## config.mk

```make
export PLATFORM = ihp-sg13g2
export DESIGN_NAME = stopwatch_ctrl_flat
export DESIGN_NICKNAME = d
export VERILOG_FILES = /design/src/rtl/stopwatch_ctrl_if.sv /design/src/rtl/stopwatch_ctrl.sv /design/src/flat_wrapper.sv
export SDC_FILE = /design/constraint.sdc
export NUM_CORES = 1
export LEC_CHECK = 0
export ABC_AREA = 1
export BUFFER_PORTS_ARGS = -buffer_cell sg13g2_buf_2
export CAP_MARGIN = 0
export CORE_MARGIN = 24
export CORE_UTILIZATION = 50
export CTS_BUF_LIST = sg13g2_buf_16
export CTS_CLUSTER_SIZE = 7
export DETAILED_ROUTE_END_ITERATION = 10
export HOLD_SLACK_MARGIN = 0.08
export PLACE_DENSITY = 0.71
export SETUP_SLACK_MARGIN = 0.1
export SYNTH_ARGS = -nofsm -noshare
export SYNTH_HDL_FRONTEND = slang
export SYNTH_SLANG_ARGS = --single-unit
```

## constraint.sdc

```tcl
create_clock -name clk_50MHz -period 4 [get_ports clk_50MHz]
set_input_delay 0.8 -clock clk_50MHz [delete_from_list [all_inputs] [get_ports clk_50MHz]]
set_output_delay 0.8 -clock clk_50MHz [all_outputs]
set_load 0.02 [all_outputs]
```

## src/rtl/stopwatch_ctrl_if.sv

```systemverilog
// Signal bundle between the debouncer/display side and the stopwatch controller.
// The master side drives the debounced buttons and preset; the slave side drives the count and status.
interface stopwatch_ctrl_if;
  logic        start_db;
  logic        stop_db;
  logic        load_db;
  logic        reset_btn_db;
  logic [15:0] load_value;
  logic [15:0] digits;
  logic [1:0]  state;
  logic        running;
  logic        rollover;
  logic        load_err;

  modport master (
    output start_db, stop_db, load_db, reset_btn_db, load_value,
    input  digits, state, running, rollover, load_err
  );

  modport slave (
    input  start_db, stop_db, load_db, reset_btn_db, load_value,
    output digits, state, running, rollover, load_err
  );
endinterface

```

## src/rtl/stopwatch_ctrl.sv

```systemverilog
// Stopwatch control: button edge events, run/pause FSM, prescaler and 4-digit BCD MM:SS counter.
// All outputs are registered; events sampled on edge k are visible after edge k.
module stopwatch_ctrl #(
  parameter int TICK_DIV = 50000000,
  parameter int PW       = 26
) (
  input  logic             clk_50MHz,
  input  logic             reset,
  stopwatch_ctrl_if.slave  sw
);

  typedef enum logic [1:0] {
    IDLE  = 2'b00,
    RUN   = 2'b01,
    PAUSE = 2'b10
  } state_t;

  localparam logic [PW-1:0] TICK_LAST = PW'(TICK_DIV - 1);

  state_t        r_state;
  state_t        w_nextState;
  logic [15:0]   r_digits;
  logic [15:0]   w_nextDigits;
  logic [PW-1:0] r_presc;
  logic [PW-1:0] w_nextPresc;
  logic          r_rollover;
  logic          w_nextRollover;
  logic          r_loadErr;
  logic          w_nextLoadErr;
  logic          r_running;

  logic          r_prevStart;
  logic          r_prevStop;
  logic          r_prevLoad;
  logic          r_prevResetBtn;

  logic          w_evStart;
  logic          w_evStop;
  logic          w_evLoad;
  logic          w_evResetBtn;
  logic          w_tick;
  logic          w_loadValid;
  logic [16:0]   w_incDigits;

  // Ripple-carry BCD increment; bit 16 flags the 99:59 -> 00:00 wrap.
  function automatic logic [16:0] bcdInc(input logic [15:0] d);
    logic [3:0] secOnes;
    logic [3:0] secTens;
    logic [3:0] minOnes;
    logic [3:0] minTens;
    logic       wrap;
    secOnes = d[3:0];
    secTens = d[7:4];
    minOnes = d[11:8];
    minTens = d[15:12];
    wrap    = 1'b0;
    if (secOnes != 4'd9) begin
      secOnes = secOnes + 4'd1;
    end else begin
      secOnes = 4'd0;
      if (secTens != 4'd5) begin
        secTens = secTens + 4'd1;
      end else begin
        secTens = 4'd0;
        if (minOnes != 4'd9) begin
          minOnes = minOnes + 4'd1;
        end else begin
          minOnes = 4'd0;
          if (minTens != 4'd9) begin
            minTens = minTens + 4'd1;
          end else begin
            minTens = 4'd0;
            wrap    = 1'b1;
          end
        end
      end
    end
    return {wrap, minTens, minOnes, secTens, secOnes};
  endfunction

  assign w_evStart    = sw.start_db     & ~r_prevStart;
  assign w_evStop     = sw.stop_db      & ~r_prevStop;
  assign w_evLoad     = sw.load_db      & ~r_prevLoad;
  assign w_evResetBtn = sw.reset_btn_db & ~r_prevResetBtn;

  assign w_tick      = (r_state == RUN) && (r_presc == TICK_LAST);
  assign w_incDigits = bcdInc(r_digits);
  assign w_loadValid = (sw.load_value[15:12] <= 4'd9) && (sw.load_value[11:8] <= 4'd9) &&
                       (sw.load_value[7:4]   <= 4'd5) && (sw.load_value[3:0]  <= 4'd9);

  // History regs reset high so a button held through reset yields no event.
  always_ff @(posedge clk_50MHz) begin
    if (reset) begin
      r_prevStart    <= 1'b1;
      r_prevStop     <= 1'b1;
      r_prevLoad     <= 1'b1;
      r_prevResetBtn <= 1'b1;
    end else begin
      r_prevStart    <= sw.start_db;
      r_prevStop     <= sw.stop_db;
      r_prevLoad     <= sw.load_db;
      r_prevResetBtn <= sw.reset_btn_db;
    end
  end

  always_ff @(posedge clk_50MHz) begin
    if (reset) begin
      r_state    <= IDLE;
      r_digits   <= '0;
      r_presc    <= '0;
      r_rollover <= 1'b0;
      r_loadErr  <= 1'b0;
      r_running  <= 1'b0;
    end else begin
      r_state    <= w_nextState;
      r_digits   <= w_nextDigits;
      r_presc    <= w_nextPresc;
      r_rollover <= w_nextRollover;
      r_loadErr  <= w_nextLoadErr;
      r_running  <= (w_nextState == RUN);
    end
  end

  // In RUN a tick coinciding with stop still counts before pausing.
  always_comb begin
    w_nextState    = r_state;
    w_nextDigits   = r_digits;
    w_nextPresc    = r_presc;
    w_nextRollover = 1'b0;
    w_nextLoadErr  = 1'b0;
    if (w_evResetBtn) begin
      w_nextState  = IDLE;
      w_nextDigits = '0;
      w_nextPresc  = '0;
    end else begin
      case (r_state)
        RUN: begin
          w_nextPresc = w_tick ? '0 : r_presc + 1'b1;
          if (w_tick) begin
            w_nextDigits   = w_incDigits[15:0];
            w_nextRollover = w_incDigits[16];
          end
          if (w_evStop) begin
            w_nextState = PAUSE;
          end
        end
        IDLE, PAUSE: begin
          if (w_evLoad) begin
            if (w_loadValid) begin
              w_nextDigits = sw.load_value;
              w_nextPresc  = '0;
              w_nextState  = PAUSE;
            end else begin
              w_nextLoadErr = 1'b1;
            end
          end else if (w_evStart) begin
            w_nextState = RUN;
          end
        end
        default: begin
          w_nextState  = IDLE;
          w_nextDigits = '0;
          w_nextPresc  = '0;
        end
      endcase
    end
  end

  assign sw.digits   = r_digits;
  assign sw.state    = r_state;
  assign sw.running  = r_running;
  assign sw.rollover = r_rollover;
  assign sw.load_err = r_loadErr;

endmodule
```

## src/flat_wrapper.sv

```systemverilog
// flat-port wrapper written by rule: the top's interface ports become plain ports
module stopwatch_ctrl_flat 
#(
  parameter int TICK_DIV = 50000000,
  parameter int PW       = 26
)
  (clk_50MHz, reset, sw_start_db, sw_stop_db, sw_load_db, sw_reset_btn_db, sw_load_value, sw_digits, sw_state, sw_running, sw_rollover, sw_load_err);
  stopwatch_ctrl_if sw_i ();
  input  logic clk_50MHz;
  input  logic reset;
  input wire logic [$bits(sw_i.start_db)-1:0] sw_start_db;
  input wire logic [$bits(sw_i.stop_db)-1:0] sw_stop_db;
  input wire logic [$bits(sw_i.load_db)-1:0] sw_load_db;
  input wire logic [$bits(sw_i.reset_btn_db)-1:0] sw_reset_btn_db;
  input wire logic [$bits(sw_i.load_value)-1:0] sw_load_value;
  output wire logic [$bits(sw_i.digits)-1:0] sw_digits;
  output wire logic [$bits(sw_i.state)-1:0] sw_state;
  output wire logic [$bits(sw_i.running)-1:0] sw_running;
  output wire logic [$bits(sw_i.rollover)-1:0] sw_rollover;
  output wire logic [$bits(sw_i.load_err)-1:0] sw_load_err;
  assign sw_i.start_db = sw_start_db;
  assign sw_i.stop_db = sw_stop_db;
  assign sw_i.load_db = sw_load_db;
  assign sw_i.reset_btn_db = sw_reset_btn_db;
  assign sw_i.load_value = sw_load_value;
  assign sw_digits = sw_i.digits;
  assign sw_state = sw_i.state;
  assign sw_running = sw_i.running;
  assign sw_rollover = sw_i.rollover;
  assign sw_load_err = sw_i.load_err;
  stopwatch_ctrl #(.TICK_DIV(TICK_DIV), .PW(PW)) u_core (.clk_50MHz(clk_50MHz), .reset(reset), .sw(sw_i));
endmodule
```

# Yosys cells after proc, flatten, opt, wreduce, memory -nomap -nowiden
# Cells that the tools add are included.
dict set report totals {
  out_inout_bits 21
  regBits 51
  input_bits 22
  elab_cells 88
}
dict set report classes {
  reduce_logical 14
  add_sub_neg 5
  order_cmp 4
  eq_ne 14
  mux 26
  bitwise_logic 12
}
# operator n
set op_table {}
lappend op_table {{two-way mux 26 bit} 3}
lappend op_table {{one-hot mux 26 bit (2 select lines)} 1}
lappend op_table {{two-way mux 16 bit} 3}
lappend op_table {{two-way mux 4 bit} 10}
lappend op_table {{one-hot mux 16 bit (2 select lines)} 1}
lappend op_table {{adder 26 x 1 -> 26 bit (second input constant)} 1}
lappend op_table {{equality test 26 bit (second input constant)} 1}
lappend op_table {{adder 4 x 1 -> 4 bit (second input constant)} 4}
lappend op_table {{<= comparator 4 bit (second input constant)} 3}
lappend op_table {{!= test 4 bit (second input constant)} 3}
lappend op_table {{two-way mux 2 bit} 5}
lappend op_table {{inverter 1 bit} 8}
lappend op_table {{OR reduction 7 bit} 1}
lappend op_table {{!= test 2 x 1 -> 1 bit (second input constant)} 3}
lappend op_table {{!= test 2 bit (second input constant)} 3}
lappend op_table {{AND reduction 6 bit} 1}
lappend op_table {{AND reduction 5 bit} 1}
lappend op_table {{AND 1 bit} 4}
lappend op_table {{equality test 2 x 1 -> 1 bit (second input constant)} 2}
lappend op_table {{<= comparator 4 x 3 -> 1 bit (second input constant)} 1}
lappend op_table {{logical AND 1 bit} 4}
lappend op_table {{!= test 4 x 3 -> 1 bit (second input constant)} 1}
lappend op_table {{one-hot mux 2 bit (2 select lines)} 1}
lappend op_table {{AND reduction 4 bit} 1}
lappend op_table {{other kinds (7)} 9}

# Logic depth before layout (Yosys ltp)
# Gate-level depths: netlist (run 1).
dict set report logic_depth {
  word_depth 9
  ltp_mapped 13
  ltp_nobuf 13
}

# Worst setup path after synthesis (run 1)
# Ideal clock, no wire load.
dict set report synth_timing {
  path_kind {input-to-reg}
  start {in sw_load_value[9]}
  end {reg u_core.r_presc[25]}
  n_path_buf 1
  slack_ns 2.174
  required_ns 3.881
  t_arrival_ns 1.707
  cell_stages 11
  setup_ns 0.119
  cell_sequence {nor2_1 nor2b_1 nor2_1 nand3_1 nand2_2 buf_4 nand3_1 nor3_2 nand2_2 nand2_2 nor2b_2}
}
dict set report synth_via {
  elab_chain_len 6
}
# element line_no
set synth_lines {}
lappend synth_lines {{start, declared} flat_wrapper.sv:15} ;# input wire logic [$bits(sw_i.load_value)-1:0] sw_load_value;
lappend synth_lines {{<= comparator 4 bit} stopwatch_ctrl.sv:88} ;# assign w_loadValid = (sw.load_value[15:12] <= 4'd9) && (sw.load_value[11:8] <= 4'd9) &&
lappend synth_lines {{logical AND 1 bit (2 in a row)} stopwatch_ctrl.sv:88}
lappend synth_lines {{logical AND 1 bit} stopwatch_ctrl.sv:89} ;# (sw.load_value[7:4] <= 4'd5) && (sw.load_value[3:0] <= 4'd9);
lappend synth_lines {{!= test 2 x 1 -> 1 bit (no line)} -}
lappend synth_lines {{AND reduction 2 bit (no line)} -}
lappend synth_lines {{end signal, assigned} stopwatch_ctrl.sv:117} ;# r_presc <= w_nextPresc;
lappend synth_lines {{end, declared} stopwatch_ctrl.sv:24} ;# logic [PW-1:0] r_presc;
# Every way passes these cells.
# A chain may end at the register's enable or synchronous reset.

# Worst setup path after layout (run 1)
dict set report layout_timing {
  start {in sw_load_value[2]}
  end {reg u_core.r_presc[23]}
}
dict set report layout_via {
  elab_chain_len 4
}
# element line_no
set layout_lines {}
lappend layout_lines {{<= comparator 4 bit} stopwatch_ctrl.sv:89}
lappend layout_lines {{logical AND 1 bit} stopwatch_ctrl.sv:89}
lappend layout_lines {{!= test 2 x 1 -> 1 bit (no line)} -}
lappend layout_lines {{AND reduction 2 bit (no line)} -}
# Every way passes these cells.

==> results.toml, run 1 <==
[place]
hpwlAfterDp_mm = 7.53
numPortBuffers = 42
placed_cells = 448
gp_congestion = 0.533
post_dp_cell_area_um2 = 5770

[logic_synthesis]
avgSynthCellArea_um2 = 14.2
synthFlopType = "dfrbpq_1"
synth_common_cells = "nor2_1, dfrbpq_1, nand2_1, inv_1, a21oi_1"
synth_seq_area_share_pct = 49.0
ys_seq_elements = 50
synth_area_um2 = 5000
yosys_warnings = 1
ys_top_cells_by_area = "dfrbpq_1, nor2_1, nand2_1, inv_1, a21oi_1"
syn-instance-count = 352
synth_most_common_cell = "nor2_1"
yosysTopAreaCell = "dfrbpq_1"
synth_top_area_share_pct = 49.0
synthDistinctLibCells = 26

[global_route]
grt-ovfl-total = 0
grt_pass1_vias = 2508
grtUsageTotal_pct = 6.22
grt_max_degree = 9
grt_antenna_before_repair = 0
grt_pass1_wl_mm = 15.3

[floorplan]
die_area_um2 = 21900
rows = 25
taps = 0
core_um2 = 9430
start_util_pct = 53.0
die_h_um = 148
ios = 43
die_x_um = 148

[layout]
layout.nets = 481
stdcell_area_um2 = 6210
area_growth_pct = 24.1
drive_above_1_share_pct = 15.8
n_fill_cell = 501
instances_no_fill = 463
diodes = 0

[power_and_ir_drop]
seqPwrFrac_pct = 55.6
leakage_nw = 228
switchingPower_uw = 205
clock_power_share_pct = 38.7
total_power_mw = 1.25
vdd_drop_max_mv = 2.36
pwr-share-comb_pct = 5.7
power_density_nw_per_um2 = 201
p_sw_share_pct = 16.4
internal_power_mw = 1.04

[status]
status = "complete, no violations"

[critical_path]
setup.worst_path.start_class = "input pin"
path_cells = "buf_2 > nor2_1 > nor2b_1 > nor2_1 > nand3_1 > nand2_2 > buf_1 > nand3_1 > inv_2 > nand2b_2 > nor2b_2 > nor2_1 > nor2_1"
cp.required_ns = 4.04
path_max_fanout = 8
critPathKind = "in2reg"
slowest_stage = "nand3_1"
slowest_delay_ns = 0.24
arrival_ns = 2.08
crit_top_cell = "nor2_1"
worstSetupEndpointType = "register"

[sta]
drv_fanout = 0
slew_headroom_pct = 90.4
fin_worst_skew_ns = 0.0101
finalSetupViolations = 0
finalSetupTns_ns = 0
rsz0062_at_grt = "false"
timing_hold_violations_final = 0
fmax_ghz = 0.491
fin_crit_sh_pct = 50.9
drv_slew = 0
min_period_ns = 2.04
tightest_slew_ns = 0.241

[clock_tree]
htreeDepth = 3
cts_buffers = 9
cts_sinks = 50
cts_setup_buffers = 0
clkLatencyLatePin_ns = 0.17
ctsResizeCount = 0
clock-root-buffer = "buf_16"
clk_pin_slew_ns = 0.02
ctsHoldBuffers = 0
clockBufferDepth = 2
cts_tree = "built"

[hold_path]
hp-class = "reg2reg"

[route]
antenna_left = 0
viasPerCell = 5.37
drt-initial-drc-count = 162
first_pass_iters = 4
vias = 2484
finalWirelength_mm = 9.43
wire_per_inst_um = 20.4
drc = 0

[run]
maxCapViolCount = 0
layout by cell type, fill, tap and decap left out, types with 4 or more instances in the layout:
cell type	count
a21oi_1	23
a22oi_1	18
buf_1	11
buf_16	9
buf_2	42
dfrbpq_1	50
inv_1	52
nand2_1	47
nand2_2	7
nand2b_1	5
nand3_1	13
nand4_1	5
nor2_1	52
nor2_2	5
nor2b_1	8
nor3_1	20
nor4_1	4
o21ai_1	19
tiehi	50
xor2_1	5
per-layer routing:
layer / routed length [um] / part of all wire (%) / GRT usage, %
Metal2: 4950 / 52 / 15.7
Metal3: 4270 / 45 / 9.75
Metal5: 0 / 0 / 0
Metal4: 204 / 2.2 / 0.126
worst max-delay path, delay by kind of cell:
family / cells / cell delay [ns]
buffers and inverters: 3 / 0.33
and+or+nand+nor: 10 / 0.94
stage by stage:
| step | setup WS, ns | utilization [%] | hold WS (ns) |
|---|---|---|---|
| 3_3_place_gp | 1.85 | 61.1 | 0.291 |
| 6_report | 1.96 | 65.8 | 0.302 |
| 3_5_place_dp | 1.80 | 61.1 | 0.300 |
| 4_1_cts | 1.98 | 65.8 | 0.306 |
| 2_1_floorplan | 2.17 | - | 0.274 |
| 5_1_grt | 1.81 | 65.8 | 0.323 |
layout make-up:
class | count | area [um^2] | share of cell area, %
Clock buffer | 9 | 408 | 6.58
Timing Repair Buffer | 53 | 461 | 7.42
Sequential cell | 50 | 2450 | 39.5
Multi-Input combinational cell | 246 | 2220 | 35.8
Clock inverter | 6 | 32.7 | 0.526
Inverter | 49 | 272 | 4.38
Tie cell | 50 | 363 | 5.85
final timing paths:
| kind | slack (ns) | cells after the start | to | startpoint |
|---|---|---|---|---|
| worst min register to register | 0.30 | 2 | u_core.r_presc[21]$_SDFFE_PP0P_ | u_core.r_presc[21]$_SDFFE_PP0P_ |
| worst min-delay path | 0.30 | 2 | u_core.r_presc[21]$_SDFFE_PP0P_ | u_core.r_presc[21]$_SDFFE_PP0P_ |
| worst max-delay path | 1.96 | 13 | u_core.r_presc[23]$_SDFFE_PP0P_ | sw_load_value[2] |
| worst max register to register | 2.29 | 11 | u_core.sw.digits[15]$_SDFFE_PP0P_ | u_core.r_presc[1]$_SDFFE_PP0P_ |
flip-flops by register name, indices dropped and copies added, names as in the netlist:
| register | cells |
|---|---|
| u_core.r_prevResetBtn | 1 |
| u_core.r_prevLoad | 1 |
| u_core.r_presc | 26 |
| u_core.r_prevStart | 1 |
| u_core.r_prevStop | 1 |
| u_core.sw.rollover | 1 |
| u_core.sw.digits | 16 |
| u_core.sw.state | 1 |
| u_core.sw.load_err | 1 |
| u_core.sw.running | 1 |
cell families after synthesis:
family / after synthesis / synth area share, %
flops: 50 / 49.0
compound gates: 63 / 12.4
simple gates: 175 / 29.7
xor+xnor: 8 / 2.32
buf+inv: 55 / 6.46
other cells: 1 / 0.145
power groups by stage:
stage | sequential, mW | combinational (mW) | clock [mW]
after global placement | 0.700 | 0.0686 | 0
after global routing | 0.696 | 0.0797 | 0.514
final | 0.695 | 0.0707 | 0.484
after floorplan | 0.703 | 0.0398 | 0
after detailed placement | 0.700 | 0.0700 | 0
after CTS | 0.695 | 0.0704 | 0.493
Power figures use the tool's default switching activity.
==> run 2: changes to the inputs <==
==> constraint.sdc (replaced) <==
create_clock -name clk_50MHz -period 2.02 [get_ports clk_50MHz]
set_input_delay 0.404 -clock clk_50MHz [delete_from_list [all_inputs] [get_ports clk_50MHz]]
set_output_delay 0.404 -clock clk_50MHz [all_outputs]
set_load 0.02 [all_outputs]
==> run 2 against run 1 <==
Compared with the run above: wire length grew 0.38%; die area is the same; critical path depth shrank 3; setup slack lost 1.5 ns; power grew 97%; sequential cell count is the same; hold slack is essentially flat; sequential power grew 99%; critical path type is now reg2reg; highest routed layer unchanged.
==> results.toml, run 2 (synthesized netlist as in run 1, its figures left out) <==
[status]
status = "complete, no violations"

[global_route]
grt_antenna_before_repair = 0
grt_pass1_wl_mm = 15.1
grt-ovfl-total = 0
grtUsageTotal_pct = 6.15
grt_max_degree = 9
grt_pass1_vias = 2516

[critical_path]
critPathTopFamily = "simple AND/OR/NAND/NOR gates"
critPathKind = "reg2reg"
worstSetupEndpointType = "register"
slowest_delay_ns = 0.22
path_max_fanout = 5
slowest_stage = "nor4_1"
crit_start = "u_core.r_presc[0]$_SDFFE_PP0P_"
path_cells = "nand3_1 > nor4_1 > nand2_1 > nand2_2 > nand3_1 > nor2_2 > inv_2 > nor2_2 > nor2_1 > nor2_1"
r2r-start = "u_core.r_presc[0]$_SDFFE_PP0P_"
path_buf_inv = 1
setup.worst_path.start_class = "register"
arrival_ns = 1.63
cp.required_ns = 2.06

[clock_tree]
clk_pin_slew_ns = 0.02
clkLatencyLatePin_ns = 0.16
cts_tree = "built"
htreeDepth = 3
cts_setup_buffers = 0
ctsResizeCount = 0
clock-root-buffer = "buf_16"
cts_sinks = 50
clockBufferDepth = 2
cts_buffers = 9
ctsHoldBuffers = 0

[power_and_ir_drop]
power_density_nw_per_um2 = 397
vdd_drop_max_mv = 2.99
leakage_nw = 227
total_power_mw = 2.46

[hold_path]
hp-class = "reg2reg"
hp-start = "u_core.r_presc[21]$_SDFFE_PP0P_"

[layout]
regMostFlops = "u_core.r_presc"
drive_above_1_share_pct = 15.8
stdcell_area_um2 = 6210
diodes = 0
final_cell_mix = "inv_1, nor2_1, dfrbpq_1, tiehi, nand2_1"
largest_reg_flops = 26
layout.nets = 481
area_growth_pct = 24.1

[route]
drc = 0
drt-initial-drc-count = 97
wire_per_inst_um = 20.4
viasPerCell = 5.37
finalWirelength_mm = 9.46
vias = 2487
antenna_left = 0
first_pass_iters = 4

[place]
numPortBuffers = 42
hpwlAfterDp_mm = 7.63
gp_congestion = 0.533
post_dp_cell_area_um2 = 5770

[floorplan]
core_um2 = 9430
rows = 25
die_area_um2 = 21900
start_util_pct = 53.0
ios = 43
die_x_um = 148
taps = 0
die_h_um = 148

[sta]
fmax_ghz = 0.629
drv_fanout = 0
fin_worst_skew_ns = 0.00304
timing_hold_violations_final = 0
drv_slew = 0
fin_crit_sh_pct = 78.7
finalSetupViolations = 0
tightest_slew_ns = 0.298
rsz0062_at_grt = "false"
finalSetupTns_ns = 0
min_period_ns = 1.59
slew_headroom_pct = 88.1

[run]
maxCapViolCount = 0
run 2: cell counts in the layout (fill, tap and decap cells not counted):
Identical to the previous run, type by type.
run 2: final cells by class:
cell class,instances,area (um^2)
timing repair buffer,53,461
sequential,50,2450
inverter,49,272
clock buffer,9,408
clock inverter,6,32.7
fill,507,3230
tie,50,363
multi-input combinational,246,2220
run 2: worst register-to-register path: stages, from the launching register on:
cell and delay (ns):
dfrbpq_1 0.20, nand3_1 0.18, nor4_1 0.22, nand2_1 0.15, nand2_2 0.08, nand3_1 0.16, nor2_2 0.15, inv_2 0.09
nor2_2 0.12, nor2_1 0.06, nor2_1 0.06
run 2: power breakdown:
| part | switching [mW] | internal, mW |
|---|---|---|
| logic | 0.0906 | 0.0489 |
| registers | 0.0124 | 1.36 |
| clock network | 0.291 | 0.656 |
| total | 0.393 | 2.07 |
run 2: routing by layer:
metal   wire length, um  global-route usage [%]  up-vias
Metal5                0                       0        -
Metal4              240                       0        0
Metal3             4200                    9.76       45
Metal2             5020                    15.5     1068
Metal1                -                       -     1374
run 2: worst paths after layout:
kind | slack, ns | cells past startpoint | to
worst max-delay path | 0.43 | 10 | u_core.sw.digits[13]$_SDFFE_PP0P_
worst min-delay path | 0.30 | 2 | u_core.r_presc[21]$_SDFFE_PP0P_
worst max register to register | 0.43 | 10 | u_core.sw.digits[13]$_SDFFE_PP0P_
worst min register to register | 0.30 | 2 | u_core.r_presc[21]$_SDFFE_PP0P_
run 2: stage by stage:
step / hold slack [ns] / worst slack [ns] / utilization (%) / std cells
5_1_grt: 0.323 / 0.235 / 65.8 / 463
3_3_place_gp: 0.288 / 0.298 / 61.1 / 448
4_1_cts: 0.307 / 0.434 / 65.8 / 463
3_5_place_dp: 0.295 / 0.281 / 61.1 / 448
2_1_floorplan: 0.274 / 0.590 / - / 401
6_report: 0.302 / 0.431 / 65.8 / 463
==> run 3: changes to the inputs <==
==> constraint.sdc (replaced) <==
create_clock -name clk_50MHz -period 1.7 [get_ports clk_50MHz]
set_input_delay 0.34 -clock clk_50MHz [delete_from_list [all_inputs] [get_ports clk_50MHz]]
set_output_delay 0.34 -clock clk_50MHz [all_outputs]
set_load 0.02 [all_outputs]
==> run 3 against run 2 <==
Compared with the run above: clock skew is 0.0015 ns lower; hold slack better by 0.0052 ns; global-route usage is 0.050 points higher; maximum frequency is 4.6% higher; critical path type unchanged.
==> results.toml, run 3 (synthesized netlist as in run 1, its figures left out) <==
[status]
status = "complete, no violations"

[sta]
min_period_ns = 1.52
drv_slew = 0
timing_hold_violations_final = 0
timing.final.ws_setup_ns = 0.180
fin_worst_skew_ns = 0.00152
finalSetupTns_ns = 0
fmax_ghz = 0.658
rsz0062_at_grt = "false"
slew_headroom_pct = 86.9
tightest_slew_ns = 0.327
drv_fanout = 0
finalSetupViolations = 0
fin_crit_sh_pct = 89.4

[floorplan]
start_util_pct = 53.0
die_area_um2 = 21900
rows = 25
core_um2 = 9430
die_x_um = 148
taps = 0
die_h_um = 148
ios = 43

[layout]
largest_reg_flops = 26
area_growth_pct = 28.0
stdcell_area_um2 = 6400
layout.nets = 498
drive_above_1_share_pct = 19.2
regMostFlops = "u_core.r_presc"
final_cell_mix = "inv_1, nor2_1, tiehi"
diodes = 0

[global_route]
grtUsageTotal_pct = 6.20
grt_max_degree = 9
grt-ovfl-total = 0
grt_antenna_before_repair = 0
grt_pass1_vias = 2578
grt_pass1_wl_mm = 15.4

[route]
wl_metal2_mm = 5.32
metal3_length_mm = 4.34
wire_per_inst_um = 20.5
drc = 0
antenna_left = 0
wl_metal4_um = 193
drt-initial-drc-count = 140
vias = 2571
viasPerCell = 5.36
finalWirelength_mm = 9.86
top_layer = "Metal4"
first_pass_iters = 4

[hold_path]
hp-class = "reg2reg"

[place]
hpwlAfterDp_mm = 7.62
numPortBuffers = 42
post_dp_cell_area_um2 = 5790
pre_cts_slack_ns = 0.0579
gp_congestion = 0.530

[clock_tree]
cts_tree = "built"
ctsHoldBuffers = 0
cts_buffers = 9
clk_pin_slew_ns = 0.02
clockBufferDepth = 2
htreeDepth = 3
clkLatencyLatePin_ns = 0.16
cts_sinks = 50
clock-root-buffer = "buf_16"

[critical_path]
path_max_fanout = 3
worstSetupEndpointType = "register"
setup.worst_path.start_class = "register"
arrival_ns = 1.56
cp.required_ns = 1.74
critPathKind = "reg2reg"

[power_and_ir_drop]
leakage_nw = 213
total_power_mw = 2.94
power_density_nw_per_um2 = 459
vdd_drop_max_mv = 4.19

[run]
maxCapViolCount = 0
-- run 3: final cells by class --
| cell class | instances | area [um^2] |
|---|---|---|
| multi-input combinational | 246 | 2270 |
| fill | 514 | 3030 |
| tie | 50 | 363 |
| timing repair buffer | 70 | 590 |
| clock buffer | 9 | 408 |
| clock inverter | 6 | 32.7 |
| inverter | 49 | 276 |
| sequential | 50 | 2460 |
-- run 3: path summary, 6_finish.rpt --
path / from / end / slack (ns) / cells past startpoint
max: u_core.r_presc[4]$_SDFFE_PP0P_ / u_core.r_presc[15]$_SDFFE_PP0P_ / 0.18 / 11
min: u_core.r_presc[23]$_SDFFE_PP0P_ / u_core.r_presc[23]$_SDFFE_PP0P_ / 0.31 / 2
max reg2reg: u_core.r_presc[4]$_SDFFE_PP0P_ / u_core.r_presc[15]$_SDFFE_PP0P_ / 0.18 / 11
min reg2reg: u_core.r_presc[23]$_SDFFE_PP0P_ / u_core.r_presc[23]$_SDFFE_PP0P_ / 0.31 / 2
-- run 3: per-stage QoR --
step           instances  util [%]  hold WS [ns]
6_report             480      67.8         0.307
3_3_place_gp         451      61.4         0.290
3_5_place_dp         451      61.4         0.295
5_1_grt              480      67.8         0.323
4_1_cts              468      66.2         0.307
2_1_floorplan        401         -         0.274
-- run 3: layer usage --
| metal | track usage (%) | up-vias |
|---|---|---|
| Metal5 | 0 | - |
| Metal3 | 9.99 | 48 |
| Metal4 | 0 | 0 |
| Metal2 | 15.4 | 1117 |
| Metal1 | - | 1406 |
-- run 3: power breakdown --
group	internal (mW)	total, mW	switching, mW
clock	0.780	1.13	0.352
combinational	0.0602	0.171	0.111
sequential	1.62	1.64	0.0149
total	2.46	2.94	0.478
-- run 3: repair_timing --
action / in CTS / in global routing
gates resized for setup: 0 / 19
pin swaps: 1 / 9
endpoints found under the hold margin: 0 / 0
setup buffers: 2 / 12
endpoints found under the setup margin: 1 / 12
-- run 3: worst max-delay path, stage by stage, from the launching register on --
cell      delay, ns
dfrbpq_1       0.21
nand2_2        0.06
nand2b_2       0.13
nor2_2         0.10
nand4_1        0.14
nor2_1         0.15
nand2_1        0.13
nor2_1         0.13
nand2_1        0.09
nor3_1         0.14
nor2_1         0.07
nor2_1         0.06
